**src/rtl/halfduplex_pin_master.sv**
```systemverilog
// Open-drain single-wire bus master: bus reset/presence detect and LSB-first
// byte write/read using fixed-length time slots on one tri-stated pin.
module halfduplex_pin_master #(
  parameter int unsigned T_SLOT   = 60,
  parameter int unsigned T_LOW0   = 55,
  parameter int unsigned T_LOW1   = 5,
  parameter int unsigned T_SAMPLE = 12,
  parameter int unsigned T_RSTL   = 480,
  parameter int unsigned T_PDET   = 550,
  parameter int unsigned T_RST    = 960
) (
  input  logic       CLK,
  input  logic       RST,
  input  logic       CMD_VALID,
  output logic       CMD_READY,
  input  logic [1:0] CMD,
  input  logic [7:0] WDATA,
  output logic       RSP_VALID,
  output logic [7:0] RDATA,
  output logic       PRESENCE,
  output logic       BUSY,
  output logic       PAD_I,
  output logic       PAD_T,
  input  logic       PAD_O
);

  localparam int unsigned CW = $clog2(T_RST + 1);

  typedef enum logic [2:0] {IDLE, RSTLOW, RSTWAIT, SLOT, DONE} state_t;

  state_t        state, state_nxt;
  logic [CW-1:0] cnt;
  logic [2:0]    bit_idx;
  logic [7:0]    wbuf;
  logic [7:0]    rbuf;
  logic          is_read;
  logic [1:0]    pin_sync;
  logic          pin;
  logic          accept;
  logic          slot_end;
  logic [CW-1:0] low_len;

  assign pin      = pin_sync[1];
  assign accept   = CMD_VALID && (state == IDLE);
  assign slot_end = (cnt == CW'(T_SLOT - 1));
  assign low_len  = (is_read || wbuf[bit_idx]) ? CW'(T_LOW1) : CW'(T_LOW0);

  always_ff @(posedge CLK) begin
    if (RST) state <= IDLE;
    else     state <= state_nxt;
  end

  always_comb begin
    state_nxt = state;
    unique case (state)
      IDLE: begin
        if (accept) begin
          unique case (CMD)
            2'b00:        state_nxt = RSTLOW;
            2'b01, 2'b10: state_nxt = SLOT;
            default:      state_nxt = DONE;
          endcase
        end
      end
      RSTLOW:  if (cnt == CW'(T_RSTL - 1)) state_nxt = RSTWAIT;
      RSTWAIT: if (cnt == CW'(T_RST - 1))  state_nxt = DONE;
      SLOT:    if (slot_end && (bit_idx == 3'd7)) state_nxt = DONE;
      DONE:    state_nxt = IDLE;
      default: state_nxt = IDLE;
    endcase
  end

  always_comb begin
    CMD_READY = (state == IDLE);
    BUSY      = (state != IDLE);
    RSP_VALID = (state == DONE);
    PAD_I     = 1'b0;
    PAD_T     = 1'b1;
    unique case (state)
      RSTLOW:  PAD_T = 1'b0;
      SLOT:    PAD_T = (cnt >= low_len);
      default: PAD_T = 1'b1;
    endcase
  end

  always_ff @(posedge CLK) begin
    if (RST) begin
      pin_sync <= '0;
      cnt      <= '0;
      bit_idx  <= '0;
      wbuf     <= '0;
      rbuf     <= '0;
      is_read  <= 1'b0;
      RDATA    <= '0;
      PRESENCE <= 1'b0;
    end else begin
      pin_sync <= {pin_sync[0], PAD_O};
      unique case (state)
        IDLE: begin
          cnt     <= '0;
          bit_idx <= '0;
          if (accept) begin
            wbuf    <= WDATA;
            is_read <= (CMD == 2'b10);
            rbuf    <= '0;
          end
        end
        RSTLOW: cnt <= cnt + 1'b1;
        RSTWAIT: begin
          cnt <= cnt + 1'b1;
          if (cnt == CW'(T_PDET)) PRESENCE <= ~pin;
        end
        SLOT: begin
          if (is_read && (cnt == CW'(T_SAMPLE))) rbuf[bit_idx] <= pin;
          if (slot_end) begin
            cnt     <= '0;
            bit_idx <= bit_idx + 3'd1;
            // Last sample was taken earlier in slot 7, so rbuf is complete
            // here; loading now makes RDATA valid during the DONE cycle.
            if ((bit_idx == 3'd7) && is_read) RDATA <= rbuf;
          end else begin
            cnt <= cnt + 1'b1;
          end
        end
        default: cnt <= '0;
      endcase
    end
  end

endmodule

```
**config.mk**
```make
export PLATFORM = asap7
export DESIGN_NAME = halfduplex_pin_master
export DESIGN_NICKNAME = d
export VERILOG_FILES = /design/src/rtl/halfduplex_pin_master.sv
export SDC_FILE = /design/constraint.sdc
export NUM_CORES = 1
export LEC_CHECK = 0
export ABC_AREA = 1
export BUFFER_PORTS_ARGS = -buffer_cell BUFx3_ASAP7_75t_R
export CORE_MARGIN = 2
export CORE_UTILIZATION = 35
export CORNER = BC
export CTS_BUF_LIST = BUFx4_ASAP7_75t_R
export DETAILED_ROUTE_END_ITERATION = 10
export SLEW_MARGIN = 20
export SYNTH_ARGS = -nofsm -noshare
export SYNTH_HDL_FRONTEND = slang
export SYNTH_SLANG_ARGS = --single-unit
```
**constraint.sdc**
```tcl
# times in ps, capacitances in fF
create_clock -name CLK -period 164 [get_ports CLK]
set_input_delay 16.4 -clock CLK [delete_from_list [all_inputs] [get_ports CLK]]
set_output_delay 16.4 -clock CLK [all_outputs]
set_load 1 [all_outputs]
```
Word-level counts from Yosys, hierarchy flattened
Index checks and enable logic that the tools add are counted.

storage, ports and cells
  flip-flop bits (word level) = 44
  bits of input ports = 14
  output and inout port bits = 14
  word-level logic and storage cells = 71

cells by class
  $lt $le $gt $ge = 3
  muxes and demuxes = 20
  add/subtract/negate cells = 2
  bitwise gates (word level) = 1
  equality and inequality tests = 18
  reductions and logical operators = 18

operators by type and width
  operator                                                                 count
  10-bit equality test (second input constant)                             2
  10-bit case mux with 2 select lines                                      1
  8-bit two-way mux                                                        2
  8-bit case mux with 2 select lines                                       1
  3-bit two-way mux                                                        5
  3-bit case mux with 2 select lines                                       2
  3-bit case mux with 4 select lines                                       1
  10-bit by 1-bit adder with 10-bit output (second input constant)         1
  10-bit by 4-bit equality test with 1-bit output (second input constant)  1
  10-bit by 6-bit equality test with 1-bit output (second input constant)  1
  10-bit by 9-bit equality test with 1-bit output (second input constant)  1
  10-bit by 6-bit greater-or-equal comparator with 1-bit output            1
  10-bit two-way mux                                                       1
  2-bit inequality test (second input constant)                            5
  8-bit bitwise mux                                                        1
  3-bit by 2-bit equality test with 1-bit output (second input constant)   2
  3-bit equality test (second input constant)                              2
  6-bit two-way mux                                                        1
  2-bit AND reduction                                                      3
  3-bit AND reduction                                                      2
  1-bit logical AND                                                        5
  3-bit by 4-bit < comparator with 1-bit output (second input constant)    1
  4-bit AND reduction                                                      1
  2-bit OR reduction                                                       2
  16 further kinds                                                         17

Logic depth before layout (Yosys ltp)
Gate-level depths: netlist of run 1.

  depth after elaboration = 7
  mapped depth = 10
  mapped depth without buffers = 8

Worst setup path after synthesis of run 1
OpenSTA, ideal clock, no wires.

  path kind = register to register
  from = register cnt[7]
  to = register RDATA[0]
  clock period less this slack = 185.0 ps
  library setup time = 11.6 ps
  buffers on the path = 0
  slack = -21.0 ps
  data required time = 152.4 ps
  cell stages (with the launch flop) = 9
  data arrival time = 173.4 ps
  cells stage by stage = DFFHQNx1 NAND2x1 NOR2x1 INVx1 NOR2x1 NAND2x2 INVx4 NAND2x1 AOI21x1

between the ends
  longest elaborated chain between the ends = 2

ends and longest elaborated chain
  what                                             RTL line  RTL
  from (decl)                                      32        logic [CW-1:0] cnt;
  from (signal assigned)                           108       RSTLOW: cnt <= cnt + 1'b1;
  from (signal assigned)                           110       cnt <= cnt + 1'b1;
  from (signal assigned)                           122       cnt <= cnt + 1'b1;
  10-bit by 6-bit equality test with 1-bit output  45        assign slot_end = (cnt == CW'(T_SLOT - 1));
  3-bit AND reduction (no source line)             -
  to (signal assigned)                             120       if ((bit_idx == 3'd7) && is_read) RDATA <= rbuf;
  to (decl)                                        19        output logic [7:0] RDATA,

Every way passes these cells.
A chain may end at the register's enable or synchronous reset.

Worst setup path in the final report of run 1
  from = register bit_idx[0]
  to = output PAD_T

between the ends
  longest elaborated chain between the ends = 6

ends and longest elaborated chain
  what                                                           RTL line  RTL
  from (decl)                                                    33        logic [2:0] bit_idx;
  from (signal assigned)                                         117       bit_idx <= bit_idx + 3'd1;
  1-bit binary-select mux with 3-bit select                      46        assign low_len = (is_read || wbuf[bit_idx]) ? CW'(T_LOW1) : CW'(T_LOW0);
  1-bit two-way mux (not written as such)                        46
  1-bit logical OR                                               46
  6-bit two-way mux                                              46
  10-bit by 6-bit greater-or-equal comparator with 1-bit output  81        SLOT: PAD_T = (cnt >= low_len);
  1-bit case mux with 2 select lines                             79        unique case (state)
  to (decl)                                                      23        output logic PAD_T,

Every way passes these cells. The select of a mux whose other input is x is not followed.

==> results of run 1 <==
-- power breakdown --
part           internal (mW)  leakage (nW)  switching [mW]
Combinational          0.441          32.8           0.428
Sequential             0.482          7.43          0.0307
Clock                 0.0840         0.544           0.149
Total                   1.01          40.8           0.607
-- worst register-to-register path, stage by stage, from the launching register on --
cell and delay (ps):
DFFHQNx2 50, BUFx3 18, NOR2x2 9, BUFx3 15, NAND2x2 10, INVx2 7, AND3x4 18, NAND2x2 13
BUFx6f 22, NAND2x2 12, AOI21x1 8
-- metrics by stage --
step                      setup WS [ps]  setup TNS [ps]  std cells
after global placement            -10.6            -264        489
after floorplan                   -20.0            -436        336
after CTS                         -48.5            -442        526
after global routing              -56.3            -701        534
final                             -48.7            -514        534
after detailed placement          -14.0            -320        489
-- routing by layer --
| metal | track usage | vias up | part of all wire |
|---|---|---|---|
| M1 | - | 1285 | - |
| M6 | 0 | 0 | 0 |
| M4 | 0.0161 | 14 | 0.071 |
| M5 | 0.0127 | 0 | 0.022 |
| M7 | 0 | - | 0 |
| M3 | 0.0939 | 87 | 0.49 |
| M2 | 0.105 | 1576 | 0.41 |
-- repair_timing --
item	in CTS	in global routing
pin swaps	15	12
hold endpoints to repair	9	4
setup endpoints to repair	35	42
hold buffers	14	4
setup buffers	15	8
gates resized for setup	28	24
gates cloned	1	0
-- flip-flops by register name (all words and copies together) (netlist names), 2 cells and up --
name / count
bit_idx: 3
cnt: 10
pin_sync: 2
wbuf: 8
state: 3
RDATA: 8
rbuf: 8
-- how the worst max path moves through the flow --
stage                          end  slack [ps]  cells after the start
final                        PAD_T         -49                      8
after global routing         PAD_T         -56                      8
after CTS                    PAD_T         -49                      9
after detailed placement   rbuf[3]         -14                      9
after global placement     rbuf[6]         -11                      9
after floorplan           RDATA[0]         -20                      8
-- area by class of cell --
| type | count | area (sq um) | area share |
|---|---|---|---|
| timing repair buffer | 127 | 12.1 | 0.217 |
| multi-input combinational | 219 | 24.8 | 0.445 |
| sequential | 44 | 12.9 | 0.231 |
| tie | 1 | 0.0437 | 0.000783 |
| clock inverter | 3 | 0.233 | 0.00418 |
| clock buffer | 5 | 0.510 | 0.00914 |
| tap | 78 | 2.27 | 0.0407 |
| inverter | 57 | 2.92 | 0.0522 |
-- placed cells by master, fill, tap and decap left out, types with 10 or more instances in the layout --
cell type / instances
AOI21x1: 30
BUFx2: 18
BUFx3: 89
BUFx6f: 19
DFFHQNx1: 39
INVx1: 43
NAND2x1: 42
NAND2x2: 13
NAND3x1: 14
NOR2x1: 36
OA21x2: 10
OAI21x1: 19
-- logic make-up after synthesis --
| logic type | count (synthesis) |
|---|---|
| AOI/OAI and AO/OA | 75 |
| xor gates and xnor gates | 5 |
| buffers and inverters | 72 |
| DFF | 44 |
| other | 1 |
| and+or+nand+nor | 139 |
==> results.md, run 1 <==
* Placed Area at approximately 50 sq um
* CP max FO at 4
* DR pass1 iterations at 2
* R2r endpoint: RDATA[6]
* Seq/Total Area, Yosys at 0.316
* Routed Antenna Nets at 0
* Worst hold slack at about 3.4 ps
* Routed wl M4 at between 50 and 60 um
* Status: complete, but fails checks
* Kind of critical path: reg2out
* Die Ht at between 10 and 15 um
* Reg2reg path depth at 10
* Yosys cell types at 33
* Top cells by instance count after synthesis: NAND2x1, INVx1, DFFHQNx1
* Clock tree root buffer cell: BUFx4
* XOR/XNOR Fraction of Synth Area at 0.0197
* Adder-Cell Fraction of Synth Area at 0
* Rel. slew slack at 0.728
* Global-route wire length before repair at ~1300 um
* Critical Path Max Stage Delay at ~51 ps
* Max-cap violation count at 0
* CTS Sinks at 44
* IO Pins at 28
* Avg WL per Cell at about 1.5 um
* Crit path capture type: primary output
* Failing checks: setup timing
* M3 wire length at between 300 and 400 um
* Total power at 1.61 mW
* CP max-delay cell: DFFHQNx2
* GRT overflow at 0
* Fill cells at a little under 600
* Area Growth Syn to Fin at 37.3%
* Yosys top cell area share at 0.316
* Gate Count Post-Synth at between 300 and 400
* Largest net degree at the start of global routing at 22
* Most common cell in the netlist: NAND2x1
* Maximum VDD drop at slightly above 9000 uV
* HPWL Detailed at between 600 and 700 um
* Clk buf depth at 2
* Worst min path class: in2reg
* Overall global routing resource usage at 0.0470
* Ys async rst share at 0
* Initial Util at 0.361
* Core Area at about 110 sq um
* Placer Congestion at 0.548
* Crit path from: bit_idx[0]
* Vias at just under 3,000
* Total wire length at ~800 um
* Hold Fails Final Rpt at 0
* Clock Pin Slew Worst Setup and Hold Paths at ~21 ps
* Hold_sp: RST
* Design area at ~56 sq um
* CP top delay family: flip-flops
* Pwr Density at a little under 30,000 nW/um^2
* Final net count at approximately 470
* Port bufs at 26
* Vias in the first global route at 2,849
* CTS tree: done
* DRT iter0 DRCs at 42
* Cell Area, Synth at 40.6 sq um
* Worst R2R Setup Slack at -28 ps
* M2 wire length at roughly 330 um
* Compound-gate portion of the synthesized area at 0.207
* Row count at 39
* RSZ-0062 raised after global routing: yes
* Yosys warning count at 1
* TritonCTS Buffers at 5
* Fin crit period at 213 ps
* Core Util, Final at 0.496
* Hold EP: pin_sync[1]
* Yosys reg bits at 44
* Fin crit share at 1.30
* Syn Area/Cell at 0.121 sq um
* Leading area contributor after synthesis: DFFHQNx1
* Skew final at 2.64 ps
* Simple-Gate Fraction of Synth Area at 0.353
* WHS Path Cells at 3
* Crit path DAT at just under 200 ps
* Main combinational cell family by area after synthesis: simple AND/OR/NAND/NOR gates
* R2r startpoint: bit_idx[0]
* Diode count at 0
* Final Slew Violations at 0
* CP Launch Type: flip-flop
* CTS H-tree lvls at 2
* Final setup fails at 29
* Layout cell share with drive strength beyond 1 at 0.463
* Leak at just over 40 nW
* Post-synth top flop: DFFHQNx1
* Synth area leaders: DFFHQNx1, NAND2x1, NOR2x1
* Setup WS post-layout at -48.7 ps
* Die area at between 200 and 250 sq um
* Die width at between 10 and 15 um
* Residual DRC at 0
* Mapped Nets at 350
* Peak Freq at about 4.7 GHz
* Clock Latency Late Sink at 44 ps
* Worst slew pin tran at 86.9 ps
* CP Cell Sequence: BUFx6f > OR2x2 > AOI21x1 > OAI21x1 > NAND2x1 > OAI21x1 > AOI21x1 > BUFx3
* Buf/Inv on CP at 2
* Vias per inst at ~5.5
* CP Data Required Time at about 150 ps
Note: power is estimated with default switching activity, not from simulation.
==> inputs of run 2 (changes only) <==
--- a/config.mk
+++ b/config.mk
@@ -5,7 +5,6 @@
 export SDC_FILE = /design/constraint.sdc
 export NUM_CORES = 1
 export LEC_CHECK = 0
-export ABC_AREA = 1
 export BUFFER_PORTS_ARGS = -buffer_cell BUFx3_ASAP7_75t_R
 export CORE_MARGIN = 2
 export CORE_UTILIZATION = 35
==> run 2 against run 1 <==
Compared with the run above: critical path depth decreased by 1; the run still ends with setup timing unresolved; hold slack got worse by 0.59 ps; count of clock-buffer cells in the layout increased by 1; power decreased by 4.3%; final cell count decreased by 17%; critical endpoint unchanged; clock power about the same; register-to-register slack about the same; global-route usage decreased by 0.34 points.
==> results.md, run 2 <==
* Status: complete, but fails checks
* Failing checks: setup timing
* Fin crit period at 215 ps (+1.96 ps)
* CTS Sinks at 44 (unchanged)
* Yosys cell types at 39 (+18%)
* Mapped Nets at 284 (-19%)
* CP Launch Type: flip-flop
* Residual DRC at 0 (unchanged)
* IO Pins at 28 (unchanged)
* Die area at 193 sq um (-12%)
* Final setup fails at 46 (+59%)
* Worst slew pin tran at 45.7 ps (-41.2 ps)
* Pwr Density at 33,200 nW/um^2 (+15%)
* M3 global-route usage at 0.0837 (-0.0102)
* Leak at 35.2 nW (-14%)
* Hold EP: wbuf[2]
* HPWL Detailed at 510 um (-17%)
* Area Growth Syn to Fin at 35.9%
* Vias in the first global route at 2,523 (-11%)
* Synth area leaders: DFFHQNx1, OA211x2, NAND2x1
* RSZ-0062 raised after global routing: yes
* Sequential power share at 0.334 (+0.017)
* Row count at 36 (-7.7%)
* Layout cell share with drive strength beyond 1 at 0.514 (+0.0508)
* Largest net degree at the start of global routing at 25 (+14%)
* Overall global routing resource usage at 0.0436 (-0.00342)
* P_int at 1.04 mW (+3.0%)
* Dpl cells at 409 (-16%)
* DR pass1 iterations at 4 (+2)
* Clock Pin Slew Worst Setup and Hold Paths at 20 ps (-2 ps)
* CTS tree: done
* Fin crit share at 1.31 (+0.0120)
* Top cells by instance count after synthesis: DFFHQNx1, INVx1, NAND2x1
* Cell Area, Synth at 34.2 sq um (-16%)
* Vias per inst at 6.06 (+9.2%)
* Post-synth top flop: DFFHQNx1
* Crit path DAT at 198 ps (+2 ps)
* NetSw at 508 uW (-16%)
* Final net count at 383 (-18%)
* Fill cells at 541 (-6.4%)
* DRT iter0 DRCs at 78 (+86%)
* Register area at 12.9 sq um (unchanged)
* Yosys warning count at 1 (unchanged)
* Clock Power Share at 0.149 (+0.005)
* Hold Fails Final Rpt at 0 (unchanged)
* Place WS at -24.5 ps (-10.5 ps)
* Top reg by flops: cnt
* Yosys reg bits at 44 (unchanged)
* Clock Latency Late Sink at 43 ps (about the same)
* Clock tree root buffer cell: BUFx4
* Maximum VDD drop at 8350 uV (-8.6%)
* Worst hold slack at 2.81 ps (-0.594 ps)
* Global-route wire length before repair at 1130 um (-16%)
* Die Ht at 13.9 um (-6.0%)
* TNS Setup at -876 ps (-361 ps)
* Max FFs per register at 10 (unchanged)
* Kind of critical path: reg2out
* Commonest non-fill, non-tap cell in the layout: BUFx3
* Multi-input logic area at 18.6 sq um (-25%)
* Diode count at 0 (unchanged)
* Hold_sp: WDATA[2]
* GRT busiest layer: M2
* Routed Antenna Nets at 0 (unchanged)
* Avg WL per Cell at 1.54 um (+2.6%)
* R2r startpoint: cnt[7]
* Skew final at 2.79 ps (+0.148 ps)
* Total power at 1.55 mW (-4.3%)
* WHS Path Cells at 3 (unchanged)
* Final Slew Violations at 0 (unchanged)
* Clk buf depth at 2 (unchanged)
* Setup WS post-layout at -50.7 ps (-1.96 ps)
* Crit path from: cnt[7]
* Initial Util at 0.358 (-0.00268)
* R2r endpoint: rbuf[7]
* Core Area at 95.5 sq um (-15%)
* CTS H-tree lvls at 2 (unchanged)
* GRT overflow at 0 (unchanged)
* TritonCTS Buffers at 5 (unchanged)
* Gate Count Post-Synth at 270 (-20%)
* Die width at 13.9 um (-6.0%)
* Reg2reg path depth at 7 (-3)
* Peak Freq at 4.66 GHz (-0.91%)
* Most frequent cells in the layout: BUFx3, DFFHQNx1, INVx1
* Seq/Total Area, Yosys at 0.375 (+0.0591)
* Port bufs at 26 (unchanged)
* Ys async rst share at 0 (unchanged)
* CP Data Required Time at 148 ps (about the same)
* Max-cap violation count at 0 (unchanged)
* Yosys top cell area share at 0.375 (+0.0591)
* Syn Area/Cell at 0.127 sq um (+4.8%)
* Total wire length at 681 um (-15%)
* Vias at 2,677 (-9.6%)
* CP max FO at 5 (+1)
* Crit path capture type: primary output
* Rel. slew slack at 0.857 (+0.129)
* Leading area contributor after synthesis: DFFHQNx1
* Post-route non-filler standard cell count at 442 (-17%)
* Worst R2R Setup Slack at -27 ps (about the same)
* Combinational share of power at 0.517 (-0.021)
* Most common cell in the netlist: DFFHQNx1
* Placer Congestion at 0.562 (+2.6%)
* Worst min path class: in2reg
* Switching Share at 0.329 (-0.0477)
* Grt M2 use at 0.0963 (-0.00903)
* GR Util M4 at 0.0148 (-0.00126)
## run 2: critical path, stage by stage, from the launching register on
cell,delay [ps]
DFFHQNx1,41
AND4x1,27
AND4x1,26
BUFx3,19
NAND2x2,7
AOI21x1,10
AOI21x1,9
BUFx3,14
## run 2: final cells by class
| class | instances | area share |
|---|---|---|
| clock buffers | 6 | 0.0132 |
| clock inverters | 2 | 0.00282 |
| well taps | 72 | 0.0451 |
| tie cells | 1 | 0.000940 |
| repair buffers | 111 | 0.227 |
| flip-flops and latches | 44 | 0.277 |
| multi-input cells | 171 | 0.399 |
| inverters | 35 | 0.0342 |
## run 2: cells by family (layout without fill, tap and decap cells)
kind of cell	count (synthesis)	after routing	synth area share
and+or+nand+nor	105	105	0.293
buffers and inverters	54	154	0.105
DFF	44	44	0.375
other	1	1	0.00128
xor gates and xnor gates	3	3	0.0141
AOI/OAI and AO/OA	63	63	0.212
## run 2: routing by layer
metal	vias up	wire, um
M7	-	0
M3	111	317
M1	1118	-
M2	1416	283
M6	0	0
M5	0	33
M4	32	46
## run 2: stage by stage
stage	utilization	area, sq um
final	0.487	46.5
after CTS	0.480	45.9
after global routing	0.487	46.5
after detailed placement	0.445	42.5
after global placement	0.445	42.5
after floorplan	-	34.5
## run 2: worst max path at each step
stage,to,slack (ps)
2_1_floorplan,RDATA[5],-39
3_3_place_gp,state[2],-22
3_5_place_dp,state[2],-25
4_1_cts,PAD_T,-52
5_1_grt,PAD_T,-58
6_report,PAD_T,-51
## run 2: power groups by stage
stage | clock network (mW) | registers, mW | logic [mW]
detailed placement | 0 | 0.538 | 0.629
global route | 0.247 | 0.519 | 0.829
CTS | 0.234 | 0.517 | 0.775
global placement | 0 | 0.537 | 0.627
floorplan | 0 | 0.516 | 0.433
finish | 0.230 | 0.517 | 0.799
## run 2: what timing repair did
action / CTS / global route
setup buffers: 8 / 3
hold endpoints to repair: 13 / 0
gates cloned: 1 / 1
setup endpoints to repair: 43 / 46
pin swaps: 16 / 16
hold buffers: 12 / 0
gates resized for setup: 21 / 8
==> inputs of run 3 (changes only) <==
--- a/config.mk
+++ b/config.mk
@@ -6,11 +6,13 @@
 export NUM_CORES = 1
 export LEC_CHECK = 0
 export BUFFER_PORTS_ARGS = -buffer_cell BUFx3_ASAP7_75t_R
+export CORE_ASPECT_RATIO = 2
 export CORE_MARGIN = 2
 export CORE_UTILIZATION = 35
 export CORNER = BC
 export CTS_BUF_LIST = BUFx4_ASAP7_75t_R
 export DETAILED_ROUTE_END_ITERATION = 10
+export SETUP_SLACK_MARGIN = 2.0
 export SLEW_MARGIN = 20
 export SYNTH_ARGS = -nofsm -noshare
 export SYNTH_HDL_FRONTEND = slang
==> run 3 against run 2 <==
Compared with the run above: the run still ends with setup timing unresolved; hold slack improved by 0.86 ps; first-iteration DRC count down 81%; setup slack improved by 1.4 ps; fmax rose by 0.67%; core utilization barely moved; final cell count rose by 5.0%; non-clock buffer count fell by 6; sequential share of layout area is 0.056 points higher; global-route usage rose by 0.27 points; sequential power hardly changed; largest cell class unchanged; largest power group unchanged.
==> results.md, run 3 (synthesized netlist as in run 2, its figures left out) <==
* TNS Setup at -935 ps (-59.5 ps)
* Placer Congestion at 0.537 (-4.5%)
* TritonCTS Buffers at 5 (unchanged)
* Setup WS post-layout at -49.2 ps (+1.44 ps)
* Initial Util at 0.360 (+0.00132)
* Final setup fails at 43 (-6.5%)
* Critical Path Max Stage Delay at 42 ps (about the same)
* Dpl cells at 435 (+6.4%)
* Peak Freq at 4.69 GHz (+0.67%)
* Place WS at -29.7 ps (-5.19 ps)
* Worst min path class: in2reg
* Final Slew Violations at 0 (unchanged)
* Diode count at 0 (unchanged)
* Clk buf depth at 2 (unchanged)
* Avg WL per Cell at 1.65 um (+7.0%)
* Skew final at 2.48 ps (-0.308 ps)
* Vias in the first global route at 2,579 (+2.2%)
* Most frequent cells in the layout: BUFx3, DFFHQNx1, INVx1
* Die width at 11.0 um (-21%)
* Leak at 34.1 nW (-3.3%)
* CTS tree: done
* Kind of critical path: reg2out
* Layout cell share with drive strength beyond 1 at 0.497 (-0.0163)
* Reg2reg path depth at 8 (+1)
* Largest net degree at the start of global routing at 25 (unchanged)
* Fin crit share at 1.30 (-0.00877)
* Max FFs per register at 10 (unchanged)
* CP max-delay cell: DFFHQNx1
* Clock Power Share at 0.145 (-0.004)
* Fin crit period at 213 ps (-1.44 ps)
* Final net count at 377 (-1.6%)
* Buf/Inv on CP at 2 (unchanged)
* Overall global routing resource usage at 0.0462 (+0.00268)
* Placed Area at 43.0 sq um (+1.3%)
* Rel. slew slack at 0.870 (+0.0124)
* NetSw at 487 uW (-4.2%)
* WHS Path Cells at 3 (unchanged)
* Die area at 198 sq um (+2.5%)
* Global-route wire length before repair at 1170 um (+4.2%)
* Maximum VDD drop at 7100 uV (-15%)
* Die Ht at 18.0 um (+29%)
* Combinational share of power at 0.502 (-0.015)
* Failing checks: setup timing
* Post-route non-filler standard cell count at 464 (+5.0%)
* Residual DRC at 0 (unchanged)
* CTS H-tree lvls at 2 (unchanged)
* CP Launch Type: flip-flop
* Max-cap violation count at 0 (unchanged)
* DRT iter0 DRCs at 15 (-81%)
* Worst path depth at 7 (unchanged)
* GRT overflow at 0 (unchanged)
* CTS Sinks at 44 (unchanged)
* CP max FO at 3 (-2)
* Total power at 1.46 mW (-5.3%)
* Clock Latency Late Sink at 42 ps (about the same)
* Core Area at 95.2 sq um (-0.37%)
* Row count at 51 (+42%)
* Design area at 46.4 sq um (-0.31%)
* DR pass1 iterations at 3 (-1)
* CP Cell Sequence: AND4x1 > AND4x1 > BUFx3 > NAND2x2 > AOI21x1 > AOI21x1 > BUFx3
* Switching Share at 0.332 (+0.00387)
* Worst slew pin tran at 41.7 ps (-3.96 ps)
* IO Pins at 28 (unchanged)
* Area Growth Syn to Fin at 35.5%
* Vias at 2,678 (+0.037%)
* Routed Antenna Nets at 0 (unchanged)
* Fill cells at 543 (+0.37%)
* Pwr Density at 31,600 nW/um^2 (-5.0%)
* Sequential power share at 0.353 (+0.019)
* Port bufs at 26 (unchanged)
* HPWL Detailed at 591 um (+16%)
* Crit path DAT at 197 ps (about the same)
* CP top delay family: simple AND/OR/NAND/NOR gates
* P_int at 977 uW (-5.8%)
* Top reg by flops: cnt
* RSZ-0062 raised after global routing: yes
* Status: complete, but fails checks
* Clock tree root buffer cell: BUFx4
* Clock Pin Slew Worst Setup and Hold Paths at 18 ps (-2 ps)
* Hold Fails Final Rpt at 0 (unchanged)
* Commonest non-fill, non-tap cell in the layout: BUFx3
* Vias per inst at 5.77 (-4.7%)
* Total wire length at 765 um (+12%)
* CP Data Required Time at 148 ps (about the same)
* Crit path capture type: primary output
run 3: repair_timing:
| action | CTS | global route |
|---|---|---|
| endpoints found under the hold margin | 12 | 0 |
| gates cloned | 1 | 2 |
| endpoints found under the setup margin | 43 | 43 |
| resized for setup | 11 | 10 |
| hold buffers | 11 | 0 |
| pin swaps | 14 | 13 |
| setup buffers | 7 | 3 |
run 3: per-stage QoR:
step | hold WS (ps) | util
final | 3.67 | 0.487
after global routing | 1.26 | 0.487
after CTS | 0.998 | 0.478
after detailed placement | 29.7 | 0.452
after global placement | 29.7 | 0.452
after floorplan | 18.6 | -
run 3: path summary, 6_finish.rpt:
kind,from,endpoint,slack (ps)
max,cnt[6],PAD_T,-49
min,WDATA[5],wbuf[5],4
max reg2reg,cnt[6],rbuf[7],-41
min reg2reg,pin_sync[0],pin_sync[1],38
run 3: routing by layer:
layer	part of all wire	global-route usage	routed length (um)	vias up
M2	0.30	0.0677	228	1467
M3	0.61	0.120	467	86
M1	-	-	-	1104
M7	0	0	0	-
M5	0.038	0.0187	29	0
M6	0	0	0	0
M4	0.052	0.0137	40	21
run 3: power groups by stage:
stage	registers (mW)	logic, mW	clock network (mW)
finish	0.516	0.736	0.212
global route	0.518	0.763	0.226
CTS	0.517	0.661	0.217
detailed placement	0.531	0.613	0
floorplan	0.516	0.436	0
global placement	0.531	0.610	0
run 3: worst min-delay path, stage by stage:
cell and delay, ps:
BUFx2 10, BUFx3 11, OA211x2 21
run 3: layout make-up:
class / instances / area, sq um / share of cell area
tap: 102 / 2.97 / 0.0641
clock buffer: 6 / 0.612 / 0.0132
sequential: 44 / 12.9 / 0.278
timing repair buffer: 105 / 9.89 / 0.213
tie: 1 / 0.0437 / 0.000943
inverter: 35 / 1.59 / 0.0343
multi-input combinational: 171 / 18.4 / 0.396
